## config.mk

```make
export PLATFORM = asap7
export DESIGN_NAME = vga_pattern_src
export DESIGN_NICKNAME = d
export VERILOG_FILES = /design/src/rtl/vga_pattern_src.sv
export SDC_FILE = /design/constraint.sdc
export NUM_CORES = 1
export LEC_CHECK = 0
export BUFFER_PORTS_ARGS = -buffer_cell BUFx4_ASAP7_75t_R
export CORE_MARGIN = 1.2
export CORE_UTILIZATION = 49
export CORNER = WC
export DETAILED_ROUTE_END_ITERATION = 16
export PLACE_DENSITY = 0.79
export SLEW_MARGIN = 20
export SYNTH_ARGS = -nofsm -noshare
export SYNTH_HDL_FRONTEND = slang
export SYNTH_SLANG_ARGS = --single-unit
export TNS_END_PERCENT = 100
```

## constraint.sdc

```tcl
# times in ps, capacitances in fF
create_clock -name Clk25M -period 1730 [get_ports Clk25M]
set_input_delay 346 -clock Clk25M [delete_from_list [all_inputs] [get_ports Clk25M]]
set_output_delay 346 -clock Clk25M [all_outputs]
set_load 5 [all_outputs]
```

## src/rtl/vga_pattern_src.sv

```systemverilog
// VGA test-pattern pixel source: bars, checker, bouncing box and grey ramp, with a debounced mode key.
// Optional auto mode cycling is compiled in with VGA_PAT_AUTO_CYCLE_EN.
module vga_pattern_src #(
  parameter int DEBOUNCE_CYC = 500000,
  parameter int BOX_STEP     = 2,
  parameter int AUTO_FRAMES  = 120
) (
  input  logic        Clk25M,
  input  logic        Rst_n,
  input  logic [9:0]  hcount,
  input  logic [9:0]  vcount,
  input  logic        vga_blk,
  input  logic        key_n,
  output logic [23:0] data_out,
  output logic [1:0]  mode
);

  localparam int              DB_W   = $clog2(DEBOUNCE_CYC + 1);
  localparam logic [DB_W-1:0] DB_MAX = DB_W'(DEBOUNCE_CYC);
  localparam logic [DB_W-1:0] DB_PRE = DB_W'(DEBOUNCE_CYC - 1);
  localparam logic [10:0]     STEP   = 11'(BOX_STEP);

  logic            key_s1, key_s2;
  logic [DB_W-1:0] db_cnt;
  logic            press;
  logic            pend;
  logic            frame_tick;
  logic [9:0]      box_x, box_y;
  logic            dir_x, dir_y;
  logic            in_box;

  // Returns {dir, pos} after one frame of motion, pinning to the wall on a bounce.
  function automatic logic [10:0] next_axis(input logic [9:0] pos, input logic dir,
                                            input logic [9:0] lim);
    logic [10:0] p;
    p = {1'b0, pos};
    if (dir) begin
      if (p + STEP >= {1'b0, lim}) return {1'b0, lim};
      else                         return {1'b1, 10'(p + STEP)};
    end else begin
      if (p <= STEP) return {1'b1, 10'd0};
      else           return {1'b0, 10'(p - STEP)};
    end
  endfunction

  function automatic logic [23:0] bar_colour(input logic [9:0] h);
    if      (h < 10'd80)  return 24'hFFFFFF;
    else if (h < 10'd160) return 24'hFFFF00;
    else if (h < 10'd240) return 24'h00FFFF;
    else if (h < 10'd320) return 24'h00FF00;
    else if (h < 10'd400) return 24'hFF00FF;
    else if (h < 10'd480) return 24'hFF0000;
    else if (h < 10'd560) return 24'h0000FF;
    else                  return 24'h000000;
  endfunction

  // Key synchroniser and debounce; press fires once as the counter reaches DEBOUNCE_CYC.
  always_ff @(posedge Clk25M) begin
    if (!Rst_n) begin
      key_s1 <= 1'b1;
      key_s2 <= 1'b1;
      db_cnt <= '0;
      press  <= 1'b0;
    end else begin
      key_s1 <= key_n;
      key_s2 <= key_s1;
      press  <= !key_s2 && (db_cnt == DB_PRE);
      if (key_s2)                db_cnt <= '0;
      else if (db_cnt != DB_MAX) db_cnt <= db_cnt + 1'b1;
    end
  end

`ifdef VGA_PAT_AUTO_CYCLE_EN
  localparam int              FC_W   = $clog2(AUTO_FRAMES + 1);
  localparam logic [FC_W-1:0] F_LAST = FC_W'(AUTO_FRAMES - 1);
  logic [FC_W-1:0] fcnt;
`endif

  // Frame-rate state: everything below moves only on the tick after the last active pixel.
  always_ff @(posedge Clk25M) begin
    if (!Rst_n) begin
      frame_tick <= 1'b0;
      mode       <= 2'd0;
      pend       <= 1'b0;
      box_x      <= '0;
      box_y      <= '0;
      dir_x      <= 1'b1;
      dir_y      <= 1'b1;
`ifdef VGA_PAT_AUTO_CYCLE_EN
      fcnt       <= '0;
`endif
    end else begin
      frame_tick <= vga_blk && (hcount == 10'd639) && (vcount == 10'd479);
      if (frame_tick) begin
        {dir_x, box_x} <= next_axis(box_x, dir_x, 10'd576);
        {dir_y, box_y} <= next_axis(box_y, dir_y, 10'd416);
      end
`ifdef VGA_PAT_AUTO_CYCLE_EN
      if (frame_tick) begin
        pend <= 1'b0;
        if (pend || press || fcnt == F_LAST) begin
          mode <= mode + 2'd1;
          fcnt <= '0;
        end else begin
          fcnt <= fcnt + 1'b1;
        end
      end else if (press) begin
        pend <= 1'b1;
      end
`else
      if (frame_tick && (pend || press)) begin
        mode <= mode + 2'd1;
        pend <= 1'b0;
      end else if (press) begin
        pend <= 1'b1;
      end
`endif
    end
  end

  // Zero-latency pixel function
  always_comb begin
    data_out = 24'h000000;
    in_box   = ({1'b0, hcount} >= {1'b0, box_x}) && ({1'b0, hcount} < {1'b0, box_x} + 11'd64) &&
               ({1'b0, vcount} >= {1'b0, box_y}) && ({1'b0, vcount} < {1'b0, box_y} + 11'd64);
    if (vga_blk) begin
      case (mode)
        2'd0:    data_out = bar_colour(hcount);
        2'd1:    data_out = (hcount[5] ^ vcount[5]) ? 24'hFFFFFF : 24'h000000;
        2'd2:    data_out = in_box ? 24'hFF0000 : 24'h000020;
        default: data_out = {hcount[9:2], hcount[9:2], hcount[9:2]};
      endcase
    end
  end

endmodule

```

## asap7_excerpts/config.mk

```make
# From asap7/config.mk (excerpt)
# The design's config.mk overrides what is set with ?=.
export DONT_USE_CELLS          = *x1p*_ASAP7* *xp*_ASAP7*
export DONT_USE_CELLS          += SDF* ICG*
export IO_PLACER_H             ?= M4
export IO_PLACER_V             ?= M5
export PLACE_DENSITY ?= 0.60
export MIN_ROUTING_LAYER       ?= M2
export MIN_CLK_ROUTING_LAYER   ?= M4
export MAX_ROUTING_LAYER       ?= M7
```

## asap7_excerpts/tech.lef

```lef
# From asap7/lef/asap7_tech_1x_201209.lef (excerpt)
LAYER M1
  TYPE ROUTING ;
  DIRECTION VERTICAL ;
  PITCH 0.036 ;
  WIDTH 0.018 ;
END M1
LAYER M2
  TYPE ROUTING ;
  DIRECTION HORIZONTAL ;
  WIDTH 0.018 ;
  PITCH 0.045 0.036 ;
END M2
LAYER M3
  TYPE ROUTING ;
  DIRECTION VERTICAL ;
  PITCH 0.036 ;
  WIDTH 0.018 ;
END M3
LAYER M4
  TYPE ROUTING ;
  DIRECTION HORIZONTAL ;
  PITCH 0.048 ;
  WIDTH 0.024 ;
END M4
LAYER M5
  TYPE ROUTING ;
  DIRECTION VERTICAL ;
  PITCH 0.048 ;
  WIDTH 0.024 ;
END M5
LAYER M6
  TYPE ROUTING ;
  DIRECTION HORIZONTAL ;
  PITCH 0.064 ;
  WIDTH 0.032 ;
END M6
LAYER M7
  TYPE ROUTING ;
  DIRECTION VERTICAL ;
  PITCH 0.064 ;
  WIDTH 0.032 ;
  TYPE ROUTING ;
  DIRECTION VERTICAL ;
END M7
# From asap7/lef/asap7sc7p5t_28_R_1x_220121a.lef (excerpt)
SITE asap7sc7p5t
  CLASS CORE ;
  SIZE 0.054 BY 0.270 ;
END asap7sc7p5t
```

## asap7_excerpts/setRC.tcl

```tcl
# From asap7/setRC.tcl (excerpt)
# Resistance in kohm and capacitance in fF, per um of wire. Final timing uses extracted values instead.
set_layer_rc -layer M2 -resistance 4.62311E-02 -capacitance 1.84542E-01
set_layer_rc -layer M3 -resistance 3.63251E-02 -capacitance 1.53955E-01
set_layer_rc -layer M4 -resistance 2.03083E-02 -capacitance 1.89434E-01
set_layer_rc -layer M5 -resistance 1.93005E-02 -capacitance 1.71593E-01
set_layer_rc -layer M6 -resistance 1.18619E-02 -capacitance 1.76146E-01
set_layer_rc -layer M7 -resistance 1.25311E-02 -capacitance 1.47030E-01
set_wire_rc -signal -resistance 3.23151E-02 -capacitance 1.73323E-01
set_wire_rc -clock -resistance 5.13971E-02 -capacitance 1.44549E-01
```

## asap7_excerpts/cells.lib

```liberty
/* Parts of the Liberty data used for synthesis and timing (excerpt, values as in the source). It
   holds, for a selection of cell families, the type with the most instances after synthesis of the
   first run. It also covers part of the worst setup path after layout of the first run. Delay
   tables are given for some arcs of that path, cut to the rows and columns near its slews and
   loads. Of an arc's conditions, only those that set its delay on the path are kept. Further tables
   are examples, with their first few index points only. All files have the units and conditions of
   the first. Everything else is left out. */
/* asap7/lib/NLDM/asap7sc7p5t_AO_RVT_SS_nldm_211120.lib.gz */
library (asap7sc7p5t_AO_RVT_SS_nldm_211120) {
  delay_model : table_lookup;
  capacitive_load_unit (1,ff);
  leakage_power_unit : "1pW";
  time_unit : "1ps";
  voltage_unit : "1V";
  nom_temperature : 100;
  nom_voltage : 0.63;
  operating_conditions (PVT_0P63V_100C) {
    process : 1;
    temperature : 100;
    voltage : 0.63;
  }
  lu_table_template (delay_template_7x7_x1) {
    variable_1 : input_net_transition;
    variable_2 : total_output_net_capacitance;
  }
  cell (AO21x1_ASAP7_75t_R) {
    area : 0.08748;
    pin (Y) {
      direction : output;
      function : "(A1 * A2) + (B)";
      timing () {
        related_pin : "A2";
        timing_sense : positive_unate;
        timing_type : combinational;
        cell_fall (delay_template_7x7_x1) {
          index_1 ("10, 20, 40, 80");
          index_2 ("0.72, 1.44, 2.88");
          values ( \
            "29.8134, 34.3991, 42.2846", \
            "32.7014, 37.2763, 45.1823", \
            "38.4522, 42.9665, 50.8931", \
            "46.2973, 51.1757, 59.4184" \
          );
        }
      }
    }
    pin (A1) {
      direction : input;
      capacitance : 0.514506;
      rise_capacitance : 0.514506;
      fall_capacitance : 0.50706;
    }
    pin (A2) {
      direction : input;
      capacitance : 0.528252;
      rise_capacitance : 0.528014;
      fall_capacitance : 0.528252;
    }
    pin (B) {
      direction : input;
      capacitance : 0.529141;
      rise_capacitance : 0.525341;
      fall_capacitance : 0.529141;
    }
  }
  cell (AO33x2_ASAP7_75t_R) {
    area : 0.1458;
    pin (Y) {
      direction : output;
      function : "(A1 * A2 * A3) + (B1 * B2 * B3)";
      timing () {
        related_pin : "A3";
        timing_sense : positive_unate;
        timing_type : combinational;
        when : "(A1 * A2 * B1 * B2 * !B3)";
        cell_fall (delay_template_7x7_x1) {
          index_1 ("10, 20, 40");
          index_2 ("1.44, 2.88");
          values ( \
            "64.4219, 71.0413", \
            "67.1486, 73.7626", \
            "72.1296, 78.7347" \
          );
        }
      }
    }
    pin (A1) {
      direction : input;
      capacitance : 0.457158;
      rise_capacitance : 0.454522;
      fall_capacitance : 0.457158;
    }
    pin (A2) {
      direction : input;
      capacitance : 0.395074;
      rise_capacitance : 0.395074;
      fall_capacitance : 0.392174;
    }
    pin (A3) {
      direction : input;
      capacitance : 0.428775;
      rise_capacitance : 0.428775;
      fall_capacitance : 0.424403;
    }
    pin (B1) {
      direction : input;
      capacitance : 0.49015;
      rise_capacitance : 0.49015;
      fall_capacitance : 0.490097;
    }
    pin (B2) {
      direction : input;
      capacitance : 0.432394;
      rise_capacitance : 0.432394;
      fall_capacitance : 0.427358;
    }
    pin (B3) {
      direction : input;
      capacitance : 0.453133;
      rise_capacitance : 0.453133;
      fall_capacitance : 0.447244;
    }
  }
}
/* asap7/lib/NLDM/asap7sc7p5t_INVBUF_RVT_SS_nldm_220122.lib.gz */
library (asap7sc7p5t_INVBUF_RVT_SS_nldm_211120) {
  lu_table_template (delay_template_7x7_x1) {
    variable_1 : input_net_transition;
    variable_2 : total_output_net_capacitance;
  }
  power_lut_template (power_template_7x7_x1) {
    variable_1 : input_transition_time;
    variable_2 : total_output_net_capacitance;
  }
  cell (BUFx2_ASAP7_75t_R) {
    area : 0.0729;
    leakage_power () {
      value : 1885.9;
    }
    pin (Y) {
      direction : output;
      function : "A";
      internal_power () {
        related_pin : "A";
        rise_power (power_template_7x7_x1) {
          index_1 ("5, 10");
          index_2 ("1.44, 2.88");
          values ( \
            "0.136934, 0.143171", \
            "0.135041, 0.141069" \
          );
        }
      }
    }
    pin (A) {
      direction : input;
      capacitance : 0.5065;
      rise_capacitance : 0.5065;
      fall_capacitance : 0.506375;
    }
  }
  cell (BUFx4_ASAP7_75t_R) {
    area : 0.10206;
    pin (Y) {
      direction : output;
      function : "A";
      timing () {
        related_pin : "A";
        timing_sense : positive_unate;
        timing_type : combinational;
        cell_fall (delay_template_7x7_x1) {
          index_1 ("5, 10");
          index_2 ("2.88, 5.76, 11.52");
          values ( \
            "39.754, 45.3062, 54.242", \
            "41.3493, 46.899, 55.8737" \
          );
        }
      }
    }
    pin (A) {
      direction : input;
      capacitance : 0.511385;
      rise_capacitance : 0.511385;
      fall_capacitance : 0.510635;
    }
  }
  cell (INVx1_ASAP7_75t_R) {
    area : 0.04374;
    leakage_power () {
      value : 707.158;
    }
    pin (Y) {
      direction : output;
      function : "!A";
    }
    pin (A) {
      direction : input;
      capacitance : 0.578766;
      rise_capacitance : 0.578766;
      fall_capacitance : 0.578112;
    }
  }
}
/* asap7/lib/NLDM/asap7sc7p5t_OA_RVT_SS_nldm_211120.lib.gz */
library (asap7sc7p5t_OA_RVT_SS_nldm_211120) {
  lu_table_template (delay_template_7x7_x1) {
    variable_1 : input_net_transition;
    variable_2 : total_output_net_capacitance;
  }
  cell (OA211x2_ASAP7_75t_R) {
    area : 0.11664;
    pin (Y) {
      direction : output;
      function : "(A1 * B * C) + (A2 * B * C)";
      timing () {
        related_pin : "C";
        timing_sense : positive_unate;
        timing_type : combinational;
        when : "(A1 * A2 * B)";
        cell_fall (delay_template_7x7_x1) {
          index_1 ("5, 10, 20, 40, 80");
          index_2 ("1.44, 2.88");
          values ( \
            "55.3076, 61.622", \
            "56.8892, 63.1709", \
            "60.2558, 66.5479", \
            "67.6786, 73.9354", \
            "82.7357, 88.9136" \
          );
        }
      }
    }
    pin (A1) {
      direction : input;
      capacitance : 0.452518;
      rise_capacitance : 0.450054;
      fall_capacitance : 0.452518;
    }
    pin (A2) {
      direction : input;
      capacitance : 0.481403;
      rise_capacitance : 0.481403;
      fall_capacitance : 0.480953;
    }
    pin (B) {
      direction : input;
      capacitance : 0.364942;
      rise_capacitance : 0.364942;
      fall_capacitance : 0.359935;
    }
    pin (C) {
      direction : input;
      capacitance : 0.375156;
      rise_capacitance : 0.375156;
      fall_capacitance : 0.368269;
    }
  }
}
/* asap7/lib/NLDM/asap7sc7p5t_SEQ_RVT_SS_nldm_220123.lib */
library (asap7sc7p5t_SEQ_RVT_SS_nldm_220123) {
  power_lut_template (passive_power_template_7x1) {
    variable_1 : input_transition_time;
  }
  cell (DFFHQNx1_ASAP7_75t_R) {
    area : 0.2916;
    leakage_power () {
      value : 3148.24;
    }
    pin (QN) {
      direction : output;
      function : "IQN";
    }
    pin (CLK) {
      direction : input;
      capacitance : 0.446638;
      rise_capacitance : 0.446567;
      fall_capacitance : 0.446638;
      internal_power () {
        when : "(!D * !QN)";
        fall_power (passive_power_template_7x1) {
          index_1 ("5, 10");
          values ( \
            "0.451302, 0.449199" \
          );
        }
      }
    }
    pin (D) {
      direction : input;
      capacitance : 0.524726;
      rise_capacitance : 0.524726;
      fall_capacitance : 0.518657;
    }
    ff (IQN,IQNN) {
      clocked_on : "CLK";
      next_state : "!D";
    }
  }
}
/* asap7/lib/NLDM/asap7sc7p5t_SIMPLE_RVT_SS_nldm_211120.lib.gz */
library (asap7sc7p5t_SIMPLE_RVT_SS_nldm_211120) {
  lu_table_template (delay_template_7x7_x1) {
    variable_1 : input_net_transition;
    variable_2 : total_output_net_capacitance;
  }
  cell (NAND2x1_ASAP7_75t_R) {
    area : 0.08748;
    pin (Y) {
      direction : output;
      function : "(!A) + (!B)";
      timing () {
        related_pin : "A";
        timing_sense : negative_unate;
        timing_type : combinational;
        cell_rise (delay_template_7x7_x1) {
          index_1 ("40, 80, 160");
          index_2 ("0.72, 1.44, 2.88");
          values ( \
            "27.0473, 32.5429, 42.1174", \
            "36.5192, 44.0199, 56.3233", \
            "49.6106, 59.9014, 76.6312" \
          );
        }
      }
    }
    pin (A) {
      direction : input;
      capacitance : 0.924899;
      rise_capacitance : 0.924899;
      fall_capacitance : 0.89242;
    }
    pin (B) {
      direction : input;
      capacitance : 0.924444;
      rise_capacitance : 0.924352;
      fall_capacitance : 0.924444;
    }
  }
  cell (OR3x1_ASAP7_75t_R) {
    area : 0.08748;
    pin (Y) {
      direction : output;
      function : "(A) + (B) + (C)";
      timing () {
        related_pin : "B";
        timing_sense : positive_unate;
        timing_type : combinational;
        cell_fall (delay_template_7x7_x1) {
          index_1 ("20, 40");
          index_2 ("0.72, 1.44");
          values ( \
            "45.6194, 51.1394", \
            "49.9718, 55.5064" \
          );
        }
      }
    }
    pin (A) {
      direction : input;
      capacitance : 0.549179;
      rise_capacitance : 0.549179;
      fall_capacitance : 0.548439;
    }
    pin (B) {
      direction : input;
      capacitance : 0.510903;
      rise_capacitance : 0.504309;
      fall_capacitance : 0.510903;
    }
    pin (C) {
      direction : input;
      capacitance : 0.511424;
      rise_capacitance : 0.50249;
      fall_capacitance : 0.511424;
    }
  }
  cell (OR5x1_ASAP7_75t_R) {
    area : 0.11664;
    pin (Y) {
      direction : output;
      function : "(A) + (B) + (C) + (D) + (E)";
      timing () {
        related_pin : "E";
        timing_sense : positive_unate;
        timing_type : combinational;
        cell_fall (delay_template_7x7_x1) {
          index_1 ("20, 40");
          index_2 ("5.76, 11.52");
          values ( \
            "110.042, 140.961", \
            "113.129, 144.065" \
          );
        }
      }
    }
    pin (A) {
      direction : input;
      capacitance : 0.483058;
      rise_capacitance : 0.483058;
      fall_capacitance : 0.480976;
    }
    pin (B) {
      direction : input;
      capacitance : 0.434739;
      rise_capacitance : 0.428503;
      fall_capacitance : 0.434739;
    }
    pin (C) {
      direction : input;
      capacitance : 0.433194;
      rise_capacitance : 0.425076;
      fall_capacitance : 0.433194;
    }
    pin (D) {
      direction : input;
      capacitance : 0.434474;
      rise_capacitance : 0.424912;
      fall_capacitance : 0.434474;
    }
    pin (E) {
      direction : input;
      capacitance : 0.47167;
      rise_capacitance : 0.461119;
      fall_capacitance : 0.47167;
    }
  }
}
```

# Word level (Yosys, flattened, before mapping)
# Index checks and enable logic that the tools add are counted.
# classes
n_reduce_logical,12
order_cmp,15
mux,17
n_bitwise,2
eq_ne,6
addsub,8
# ops
cell,n
24-bit 2-to-1 mux,9
24-bit case mux with 3 select lines,1
11-bit 2-to-1 mux,6
"10-bit by 9-bit < comparator with 1-bit output, second input constant",3
"10-bit by 2-bit adder with 11-bit output, second input constant",2
"10-bit by 7-bit adder with 11-bit output, second input constant",2
10-bit by 11-bit < comparator with 1-bit output,2
10-bit >= comparator,2
"10-bit by 2-bit <= comparator with 1-bit output, second input constant",2
"10-bit by 8-bit < comparator with 1-bit output, second input constant",2
"10-bit by 2-bit subtractor with 10-bit output, second input constant",2
"19-bit by 1-bit adder with 19-bit output, second input constant",1
"19-bit equality test, second input constant",1
"19-bit != test, second input constant",1
"11-bit by 10-bit >= comparator with 1-bit output, second input constant",1
"11-bit by 9-bit >= comparator with 1-bit output, second input constant",1
"10-bit equality test, second input constant",1
"10-bit by 9-bit equality test with 1-bit output, second input constant",1
"10-bit < comparator, second input constant",1
"10-bit by 7-bit < comparator with 1-bit output, second input constant",1
8-bit 2-to-1 mux,1
1-bit logical AND,7
2-bit OR reduction,2
"2-bit by 1-bit adder with 2-bit output, second input constant",1
other kinds (7),7
# totals
inputBits,24
wordCells,71
regBits,48
out_inout_bits,26

# Logic depth before layout (Yosys ltp)
# Gate-level depths: netlist of the first run.
# logic_depth
depth_word,10
depth_mapped,10
ltp_nobuf,7

# Worst setup path before layout of the first run
# No wires, ideal clock.
# synth_timing
kind,input-to-output
from,input port hcount[5]
to,output port data_out[16]
n_path_buf,2
cell_stages,9
slack_ps,587.0
t_arrival_ps,797.0
required_ps,1384.0
cell_sequence,BUFx2 OR2x2 OA211x2 AO221x1 AO21x1 AO33x2 OR5x1 BUFx2 NAND2x1
# synth_between
elab_chain_cells,9
word_cells_on_any_way,22
cone_classes,order compare: 8; mux: 10; bitwise: 1; reduce/logical: 3
# synth_rtl
element,line,text
"start, declared",10,"input logic [9:0] hcount,"
10-bit by 9-bit < comparator with 1-bit output,52,else if (h < 10'd480) return 24'hFF0000;
24-bit 2-to-1 mux,52,
24-bit 2-to-1 mux,51,else if (h < 10'd400) return 24'hFF00FF;
24-bit 2-to-1 mux,50,else if (h < 10'd320) return 24'h00FF00;
24-bit 2-to-1 mux,49,else if (h < 10'd240) return 24'h00FFFF;
24-bit 2-to-1 mux,48,else if (h < 10'd160) return 24'hFFFF00;
24-bit 2-to-1 mux,47,if (h < 10'd80) return 24'hFFFFFF;
24-bit case mux with 3 select lines *,127,case (mode)
24-bit 2-to-1 mux *,126,if (vga_blk) begin
"end, declared",14,"output logic [23:0] data_out,"
# Mark *: on every way between the ends. The rest lies on a longest branch, timed or not.

# Final worst setup path of the first run
# layout_timing
from,input port hcount[8]
to,output port data_out[20]
# The elaborated chain is that of the path after synthesis.

# The excerpt's cells in the synthesized netlist of the first run
# synth_cells_by_type
cell,n,area_um2
DFFHQNx1,46,13.414
BUFx2,42,3.062
INVx1,40,1.750
NAND2x1,36,3.149
AO21x1,35,3.062
OA211x2,19,2.216
OR3x1,19,1.662
OR5x1,5,0.583
AO33x2,1,0.146
other types (21),241,26.419
all cells,484,55.462

# Worst setup path after layout of the first run, arc by arc
# With extracted wires. A load is pins plus wire; the timer also models wire resistance, so a delay can differ from the table's value at that load.
# layout_launch
kind,input-to-output
input_arrival_ps,346.0
# layout_path_arcs
cell,pins,edge_in_out,wire_delay_in_ps,input_transition_ps,load_fF,arc_delay_ps,out_arrival_ps
BUFx4,A->Y,fall->fall,0.0,0.2,7.67,46.4,392.4
OR3x1,B->Y,fall->fall,0.9,33.3,0.62,47.7,441.0
AO21x1,A2->Y,fall->fall,0.0,21.5,0.43,31.3,472.3
OA211x2,C->Y,fall->fall,0.0,13.5,1.37,57.8,530.1
OA211x2,C->Y,fall->fall,0.1,23.7,0.57,57.8,588.1
AO33x2,A3->Y,fall->fall,0.0,19.9,1.88,69.1,657.2
OR5x1,E->Y,fall->fall,0.1,26.9,7.30,118.5,775.8
NAND2x1,A->Y,fall->rise,1.7,96.6,0.71,39.1,816.6
BUFx4,A->Y,rise->rise,0.1,40.7,5.26,51.4,868.1
# layout_path_end
t_arrival_ps,868.7
required_ps,1384.0
slack_ps,515.3

==> results of run 1 <==
[per-layer routing]
layer  wire length (µm)  global-route usage (%)
M2                  403                   18.14
M3                  549                   16.25
M4                  109                   1.399
M5                   18                   1.416
M6                    0                       0
M7                    0                       0
[worst paths after layout]
| path | start | slack [ps] | end |
|---|---|---|---|
| min reg2reg | key_s1 | 67 | key_s2 |
| max | hcount[8] | 515 | data_out[20] |
| min | key_s1 | 67 | key_s2 |
| max reg2reg | db_cnt[1] | 1126 | db_cnt[17] |
[logic make-up (layout without fill, tap and decap cells)]
logic type	after synthesis	count (layout)	share of synthesized area, %
and+or+nand+nor	181	181	29.65
AOI/OAI and AO/OA	144	144	28.81
xor gates and xnor gates	25	25	7.256
DFF	46	46	24.19
adders and majority gates	6	6	1.420
buffers and inverters	82	97	8.675
[state kept, by name, indices dropped and copies added, names as in the netlist, 2 cells and up]
name / flops
box_y: 9
box_x: 9
mode: 2
db_cnt: 19
[per-stage QoR]
step,area (µm²),power (mW),worst slack (ps)
floorplan,55.46,0.03300,587.0
global placement,59.69,0.03617,526.9
detailed placement,59.69,0.03627,519.7
CTS,60.20,0.04590,519.0
global route,60.20,0.04704,505.7
finish,60.20,0.04568,515.3
[cell usage after synthesis (all sizes together)]
cell,number,area (µm²)
INV,40,1.750
MAJ,6,0.7873
AO211,1,0.2333
AO32,7,0.8165
AO21,35,3.062
OA22,2,0.2916
NOR2,11,0.9623
AND3,34,2.974
XOR2,11,1.764
OR4,4,0.4082
AO22,5,0.6561
AND4,9,0.9185
OR5,5,0.5832
OA211,19,2.216
BUF,42,3.062
AOI21,10,1.166
AO221,10,1.458
DFFHQN,46,13.41
AND2,38,3.324
OR3,19,1.662
NOR3,1,0.1604
OA21,29,2.960
OAI21,23,2.683
AND5,7,0.8165
OR2,17,1.487
AO33,1,0.1458
XNOR2,14,2.260
NAND2,36,3.149
OAI22,2,0.2916
[cell usage in the layout, fill, tap and decap left out, drive strengths merged]
master  netlist  routed
BUF          42      57
DFFHQN       46      46
INV          40      40
AND2         38      38
NAND2        36      36
AO21         35      35
AND3         34      34
OA21         29      29
OAI21        23      23
OA211        19      19
OR3          19      19
OR2          17      17
XNOR2        14      14
NOR2         11      11
XOR2         11      11
AOI21        10      10
AO221        10      10
AND4          9       9
AND5          7       7
AO32          7       7
MAJ           6       6
OR5           5       5
AO22          5       5
OR4           4       4
OAI22         2       2
OA22          2       2
AO211         1       1
NOR3          1       1
AO33          1       1
[layout make-up]
| cell class | instances | area share [%] |
|---|---|---|
| clock buffer | 7 | 0.8477 |
| inverter | 40 | 2.906 |
| multi-input combinational | 356 | 61.86 |
| sequential | 46 | 22.28 |
| tap | 76 | 3.681 |
| timing repair buffer | 50 | 8.428 |
[worst max-delay path: stages]
cell and delay [ps]:
BUFx4 46, OR3x1 48, AO21x1 31, OA211x2 58, OA211x2 58, AO33x2 69, OR5x1 119, NAND2x1 39
BUFx4 51
[power by group through the flow]
stage / clock network, mW / registers (mW) / logic [mW]
after global routing: 0.0114 / 0.0248 / 0.0108
after CTS: 0.0107 / 0.0248 / 0.0104
after global placement: 0 / 0.0259 / 0.0103
after detailed placement: 0 / 0.0259 / 0.0104
final: 0.0105 / 0.0248 / 0.0104
after floorplan: 0 / 0.0259 / 0.00713
==> metrics.txt, run 1 <==
status finished clean; area occupied by multi-input gates between 30 and 40 µm²; Final ANT Viol Nets 0; Comb pwr share roughly 23%; die area 170.0 µm²; Yosys cell types 30; flops & latches, synth 46; Slew @ Worst Pin 214.5 ps; final cell count without fillers approximately 580; Int Power ~33 µW; critical path class in -> out; final period utilization 70.21%; share of layout cells above drive strength 1 around two fifths; CTS tree done; max-capacitance violation count 0; final WL between 1000 and 1500 µm; n_diodes 0; DR pass1 iterations 4; vias in the first global route 3887; drt initial violations 115; Num CTS Buffers 5; Netlist Area Pre-Place approximately 55 µm²; CORE AREA 108.6 µm²; grt total ovfl 0; CP max FO 11; CTS resizes 0; f_max roughly 820 MHz; post-synthesis sequential area ratio about a quarter; Worst VDD drop around 270 µV; hold-fix buffer count after cts 0; post-layout min period 1215 ps; Clock Tree Buf Depth 2; Startpoint Class input port; I/O Buffers roughly 50; R2R cell count 7; Clock Pin Slew Worst Setup and Hold Paths 55 ps; via count 4255; post-DP HPWL just over 800 µm; drt via density between 7 and 8; leakage power total 861.0 nW; pin count of the biggest net entering global routing 28; Yosys warning count 1; relative slew slack 32.97%; Clk pwr share between 20% and 30%; CTS H-tree depth 2; Hold Path Depth 1; register cell area after layout roughly 13 µm²; clk_skew slightly below 10 ps; Placer Congestion approximately 0.55; Placed Cells about 570; Residual DRC 0; Fin Hold WS approximately 67 ps; GRT Overall Usage 7.722%; first-pass GRT wire length between 1500 and 2000 µm; Sw Share between 20% and 30%; DR WL/cell between 1.5 and 2 µm; RSZ-0062 raised after global routing false; Final setup viols 0; final hold violation count 0; site row count 38; Mapped Nets 508; Power Dens Cells 758.8 nW/µm²; sequential power share between 50% and 60%; Final Max Tran Viols 0; die outline width around 13 µm; worst skew pair latency roughly 81 ps; starting density of the core 51.07%; final core occ between 50% and 60%; Hold Path Class reg -> reg; IO Count 50; # clock sinks between 40 and 50; CP arrival 869 ps; Sum Neg Setup Slack 0 ps; Layout area overhead 8.544%; fillcell total 554; Post-Syn Instances about 480; Mapped Avg Cell Area about 0.11 µm²; Crit. End Element output pin; Die Height ~13 µm; clock root cell BUFx2; postcts setup bufs 0; Net Sw Power around 12 µW; nets about 520; CP required approximately 1400 ps
No activity file was read; power rests on OpenSTA's default activity.
==> run 2, diff against run 1 <==
--- a/config.mk
+++ b/config.mk
@@ -10,7 +10,7 @@
 export CORE_UTILIZATION = 49
 export CORNER = WC
 export DETAILED_ROUTE_END_ITERATION = 16
-export PLACE_DENSITY = 0.79
+export PLACE_DENSITY = 0.82
 export SLEW_MARGIN = 20
 export SYNTH_ARGS = -nofsm -noshare
 export SYNTH_HDL_FRONTEND = slang
==> constraint.sdc (replaced) <==
# times in ps, capacitances in fF
create_clock -name Clk25M -period 1040 [get_ports Clk25M]
set_input_delay 208 -clock Clk25M [delete_from_list [all_inputs] [get_ports Clk25M]]
set_output_delay 208 -clock Clk25M [all_outputs]
set_load 5 [all_outputs]
==> metrics.txt, run 2 (synthesized netlist as in run 1, its figures left out) <==
status finished clean; final hold violation count 0 (unchanged); starting density of the core 51.07% (unchanged); GRT Overall Usage 7.443% (-0.28 points); critical path class reg -> out; Power Dens Cells 1318 nW/µm² (+74%); Placer Congestion 0.5400 (-1.0%); CP max FO 16 (+5); # clock sinks 46 (unchanged); Clock Pin Slew Worst Setup and Hold Paths 66 ps (+11 ps); share of layout cells above drive strength 1 39.00% (+0.12 points); Layout area overhead 8.991%; Final ANT Viol Nets 0 (unchanged); Place WS 108.1 ps (-411.6 ps); post-layout min period around 970 ps; die area 170.0 µm² (unchanged); drt initial violations 89 (-23%); leakage power total 866.2 nW (+0.60%); CORE AREA 108.6 µm² (unchanged); most common cell after layout, fill and taps aside BUFx4; CP required 832 ps (-552 ps); final period utilization 93.13%; relative slew slack 34.80% (+1.8 points); worst skew pair latency 83 ps (about the same); via count 4287 (+0.75%); post-DP HPWL 802 µm (-2.2%); most frequent cells in the layout BUFx4, DFFHQNx1, INVx1; n_diodes 0 (unchanged); Crit. End Element output pin; RSZ-0062 raised after global routing false; hold-fix buffer count after cts 0 (unchanged); pin count of the biggest net entering global routing 28 (unchanged); Clock Tree Buf Depth 2 (unchanged); Slew @ Worst Pin 208.6 ps (-5.864 ps); max FFs per register 19 (unchanged); clk_skew 11.86 ps (+2.219 ps); nets 523 (unchanged); DP Area 59.69 µm² (unchanged); most flop-heavy register db_cnt; cell area after layout 60.45 µm² (+0.41%); Hold Path Class reg -> reg; Num CTS Buffers 5 (unchanged); final core occ 55.67% (+0.23 points); IO Count 50 (unchanged); Sum Neg Setup Slack 0 ps (unchanged); final WL 1053 µm (-2.5%); clock root cell BUFx2; postcts setup bufs 0 (unchanged); Die Height 13.04 µm (unchanged); Final WS setup 71.49 ps (-443.8 ps); Worst VDD drop 576.0 µV (+110%); drt via density 7.443 (+0.58%); largest registers db_cnt x19, box_x x9, box_y x9; Final setup viols 0 (unchanged); Fin Hold WS 67.82 ps (+0.3850 ps); f_max around 1000 MHz; Final Max Tran Viols 0 (unchanged); first-pass GRT wire length 1715 µm (-3.0%); I/O Buffers 49 (unchanged); DR pass1 iterations 4 (unchanged); CTS resizes 0 (unchanged); grt total ovfl 0 (unchanged); Startpoint Class flop; vias in the first global route 3793 (-2.4%); CTS H-tree depth 2 (unchanged); site row count 38 (unchanged); CTS tree done; Residual DRC 0 (unchanged); CP arrival 761 ps (-108 ps); DR WL/cell 1.828 µm (-2.7%); die outline width 13.04 µm (unchanged); max-capacitance violation count 0 (unchanged)
-- run 2: layer usage --
metal  track usage (%)  wire length [µm]  up-vias  part of all wire [%]
M1                   -                 -     1730                     -
M2               17.20               410     2317                    39
M3               15.94               537      224                    51
M4               1.636                93       16                   8.8
M5               1.026                12        0                   1.1
M6                   0                 0        0                     0
M7                   0                 0        -                     0
-- run 2: area by class of cell --
type,instances,area (µm²)
Fill cell,559,48.14
Multi-Input combinational cell,356,37.24
Sequential cell,46,13.41
Timing Repair Buffer,50,5.074
Tap cell,76,2.216
Inverter,40,1.750
Clock buffer,8,0.7582
-- run 2: worst paths after layout --
path	to	cells past startpoint	slack (ps)	startpoint
max	data_out[17]	8	71	box_x[6]
min	key_s2	1	68	key_s1
max reg2reg	db_cnt[17]	7	427	db_cnt[0]
min reg2reg	key_s2	1	68	key_s1
-- run 2: worst max-delay path, cell delays in order, from the launching register on --
cell	delay, ps
DFFHQNx1	178
NOR3x1	65
AO21x1	42
OA211x2	57
OA211x2	57
AO33x2	69
OR5x1	119
NAND2x1	38
BUFx4	51
-- run 2: where the power goes --
part           switching [mW]  internal [mW]  leakage [nW]  total, mW
combinational         0.00815        0.00781           736     0.0167
sequential          0.0000680         0.0410           118     0.0412
clock                  0.0127        0.00910          11.8     0.0218
-- run 2: metrics by stage --
stage               power (mW)  std cells
finish                 0.07969        576
global route           0.08188        576
CTS                    0.08002        576
detailed placement     0.05967        568
global placement       0.05954        568
floorplan              0.05436        484
==> run 3, diff against run 2 <==
--- a/config.mk
+++ b/config.mk
@@ -6,12 +6,13 @@
 export NUM_CORES = 1
 export LEC_CHECK = 0
 export BUFFER_PORTS_ARGS = -buffer_cell BUFx4_ASAP7_75t_R
+export CORE_ASPECT_RATIO = 0.8
 export CORE_MARGIN = 1.2
 export CORE_UTILIZATION = 49
 export CORNER = WC
 export DETAILED_ROUTE_END_ITERATION = 16
+export GPL_TIMING_DRIVEN = 0
 export PLACE_DENSITY = 0.82
-export SLEW_MARGIN = 20
 export SYNTH_ARGS = -nofsm -noshare
 export SYNTH_HDL_FRONTEND = slang
 export SYNTH_SLANG_ARGS = --single-unit
==> metrics.txt, run 3 (synthesized netlist as in run 1, its figures left out) <==
Die Height 11.92 µm (-8.6%); Critical R2R Launch db_cnt[1]; Place WS 118.0 ps (+9.935 ps); Final WS setup 115.0 ps (+43.49 ps); Net Sw Power 22.95 µW (+9.8%); final hold violation count 0 (unchanged); die outline width 14.29 µm (+9.6%); Worst path top cell family by delay compound AO/OA/AOI/OAI gates; postcts setup bufs 0 (unchanged); CP required 832 ps (about the same); Tot Pwr 83.83 µW (+5.2%); hold-fix buffer count after cts 0 (unchanged); GRT Overall Usage 8.324% (+0.88 points); most common cell after layout, fill and taps aside BUFx4; Placer Congestion 0.5840 (+8.1%); # clock sinks 46 (unchanged); CP arrival 717 ps (-43 ps); max-capacitance violation count 0 (unchanged); buffer and inverter count on the worst path 4 (+3); Hold Path Class reg -> reg; post-layout min period 925.0 ps (-43.49 ps); Worst VDD drop 492.3 µV (-15%); CP max FO 10 (-6); CTS resizes 0 (unchanged); Power Dens Cells 1328 nW/µm² (+0.71%); pin count of the biggest net entering global routing 16 (-43%); nets 562 (+7.5%); M3 WL 570 µm (+6.1%); CTS H-tree depth 2 (unchanged); most flop-heavy register db_cnt; largest registers db_cnt x19, box_x x9, box_y x9; Int Power 59.95 µW (+3.5%); Crit. End Element output pin; DP Area 62.24 µm² (+4.3%); max FFs per register 19 (unchanged); status finished clean; M2 wire length 447 µm (+9.0%); Max stage delay on crit path 74 ps (-104 ps); startpoint of the worst hold path key_s1; Clk pwr share 30.3% (+2.9 points); vias in the first global route 4154 (+9.5%); via count 4570 (+6.6%); site row count 34 (-11%); final WL 1167 µm (+11%); Final Max Tran Viols 0 (unchanged); clk_skew 6.085 ps (-5.772 ps); DR pass1 iterations 4 (unchanged); drt initial violations 144 (+62%); drt via density 7.529 (+1.2%); Residual DRC 0 (unchanged); M4 wire length 115 µm (+24%); clock root cell BUFx4; Worst path slowest cell OR5x1; Clock Pin Slew Worst Setup and Hold Paths 42 ps (-24 ps); f_max 1081 MHz (+4.7%); sequential power share 49.1% (-2.6 points); final period utilization 88.94% (-4.2 points); Comb pwr share 20.6% (-0.3 points); Num CTS Buffers 5 (unchanged); critical path class in -> out; n_diodes 0 (unchanged); Slew @ Worst Pin 144.3 ps (-64.30 ps); first-pass GRT wire length 1907 µm (+11%); RSZ-0062 raised after global routing false; worst path cell trace BUFx4 > BUFx2 > AO21x1 > OA211x2 > OA211x2 > AO33x2 > OR5x1 > BUFx2 > NAND2x1 > BUFx4; I/O Buffers 47 (-4.1%); die area 170.3 µm² (+0.17%); starting density of the core 51.09% (about the same); Layout area overhead 13.85%; CORE AREA 108.6 µm² (about the same); post-DP HPWL 910.7 µm (+14%); Critical Path Start hcount[9]; Reg2Reg Setup Slack 436 ps (+9 ps); Sw Share 27.38% (+1.1 points); Placed Cells 599 (+5.5%); Startpoint Class input port; grt total ovfl 0 (unchanged); DR WL/cell 1.923 µm (+5.2%); Clock Tree Buf Depth 2 (unchanged); Final ANT Viol Nets 0 (unchanged); cell area after layout 63.15 µm² (+4.5%); share of layout cells above drive strength 1 43.41% (+4.4 points); final cell count without fillers 607 (+5.4%); CTS tree done; leakage power total 931.1 nW (+7.5%); Sum Neg Setup Slack 0 ps (unchanged); most frequent cells in the layout BUFx4, DFFHQNx1, BUFx2; worst skew pair latency 85 ps (+2 ps); IO Count 50 (unchanged); Final setup viols 0 (unchanged); relative slew slack 54.90% (+20 points)
-- run 3: worst paths after layout --
check,end,depth (start not counted)
max reg2reg,db_cnt[17],7
min reg2reg,key_s2,1
min,key_s2,1
max,data_out[19],10
-- run 3: cell type report --
cell class | count | area (µm²)
Buffer | 42 | 3.062
Clock buffer | 6 | 0.7144
Clock inverter | 2 | 0.1895
Fill cell | 564 | 45.42
Inverter | 40 | 1.750
Multi-Input combinational cell | 356 | 37.24
Sequential cell | 46 | 13.41
Tap cell | 68 | 1.983
Timing Repair Buffer | 47 | 4.797
-- run 3: layer usage --
| metal | vias up | GRT usage, % | part of all wire (%) |
|---|---|---|---|
| M3 | 320 | 17.64 | 49 |
| M1 | 1807 | - | - |
| M4 | 46 | 1.598 | 9.9 |
| M5 | 0 | 1.756 | 2.8 |
| M6 | 0 | 0 | 0 |
| M2 | 2397 | 19.00 | 38 |
| M7 | - | 0 | 0 |
-- run 3: stage by stage --
| step | hold WS (ps) | util (%) |
|---|---|---|
| 2_1_floorplan | 67.36 | - |
| 3_3_place_gp | 68.51 | 57.33 |
| 3_5_place_dp | 69.23 | 57.33 |
| 4_1_cts | 69.06 | 58.17 |
| 5_1_grt | 72.72 | 58.17 |
| 6_report | 68.67 | 58.17 |
-- run 3: power groups by stage --
stage / clock network (mW) / logic, mW / registers, mW
2_1_floorplan: 0 / 0.0114 / 0.0430
6_report: 0.0254 / 0.0173 / 0.0412
3_3_place_gp: 0 / 0.0171 / 0.0430
4_1_cts: 0.0253 / 0.0174 / 0.0412
5_1_grt: 0.0266 / 0.0180 / 0.0411
3_5_place_dp: 0 / 0.0173 / 0.0430
-- run 3: worst register-to-register path: stages (launching register included) --
cell	delay (ps)
DFFHQNx1	107
OR5x1	98
OR3x1	71
OR5x1	97
OR5x1	97
OR2x2	55
OAI21x1	20
AND3x1	39
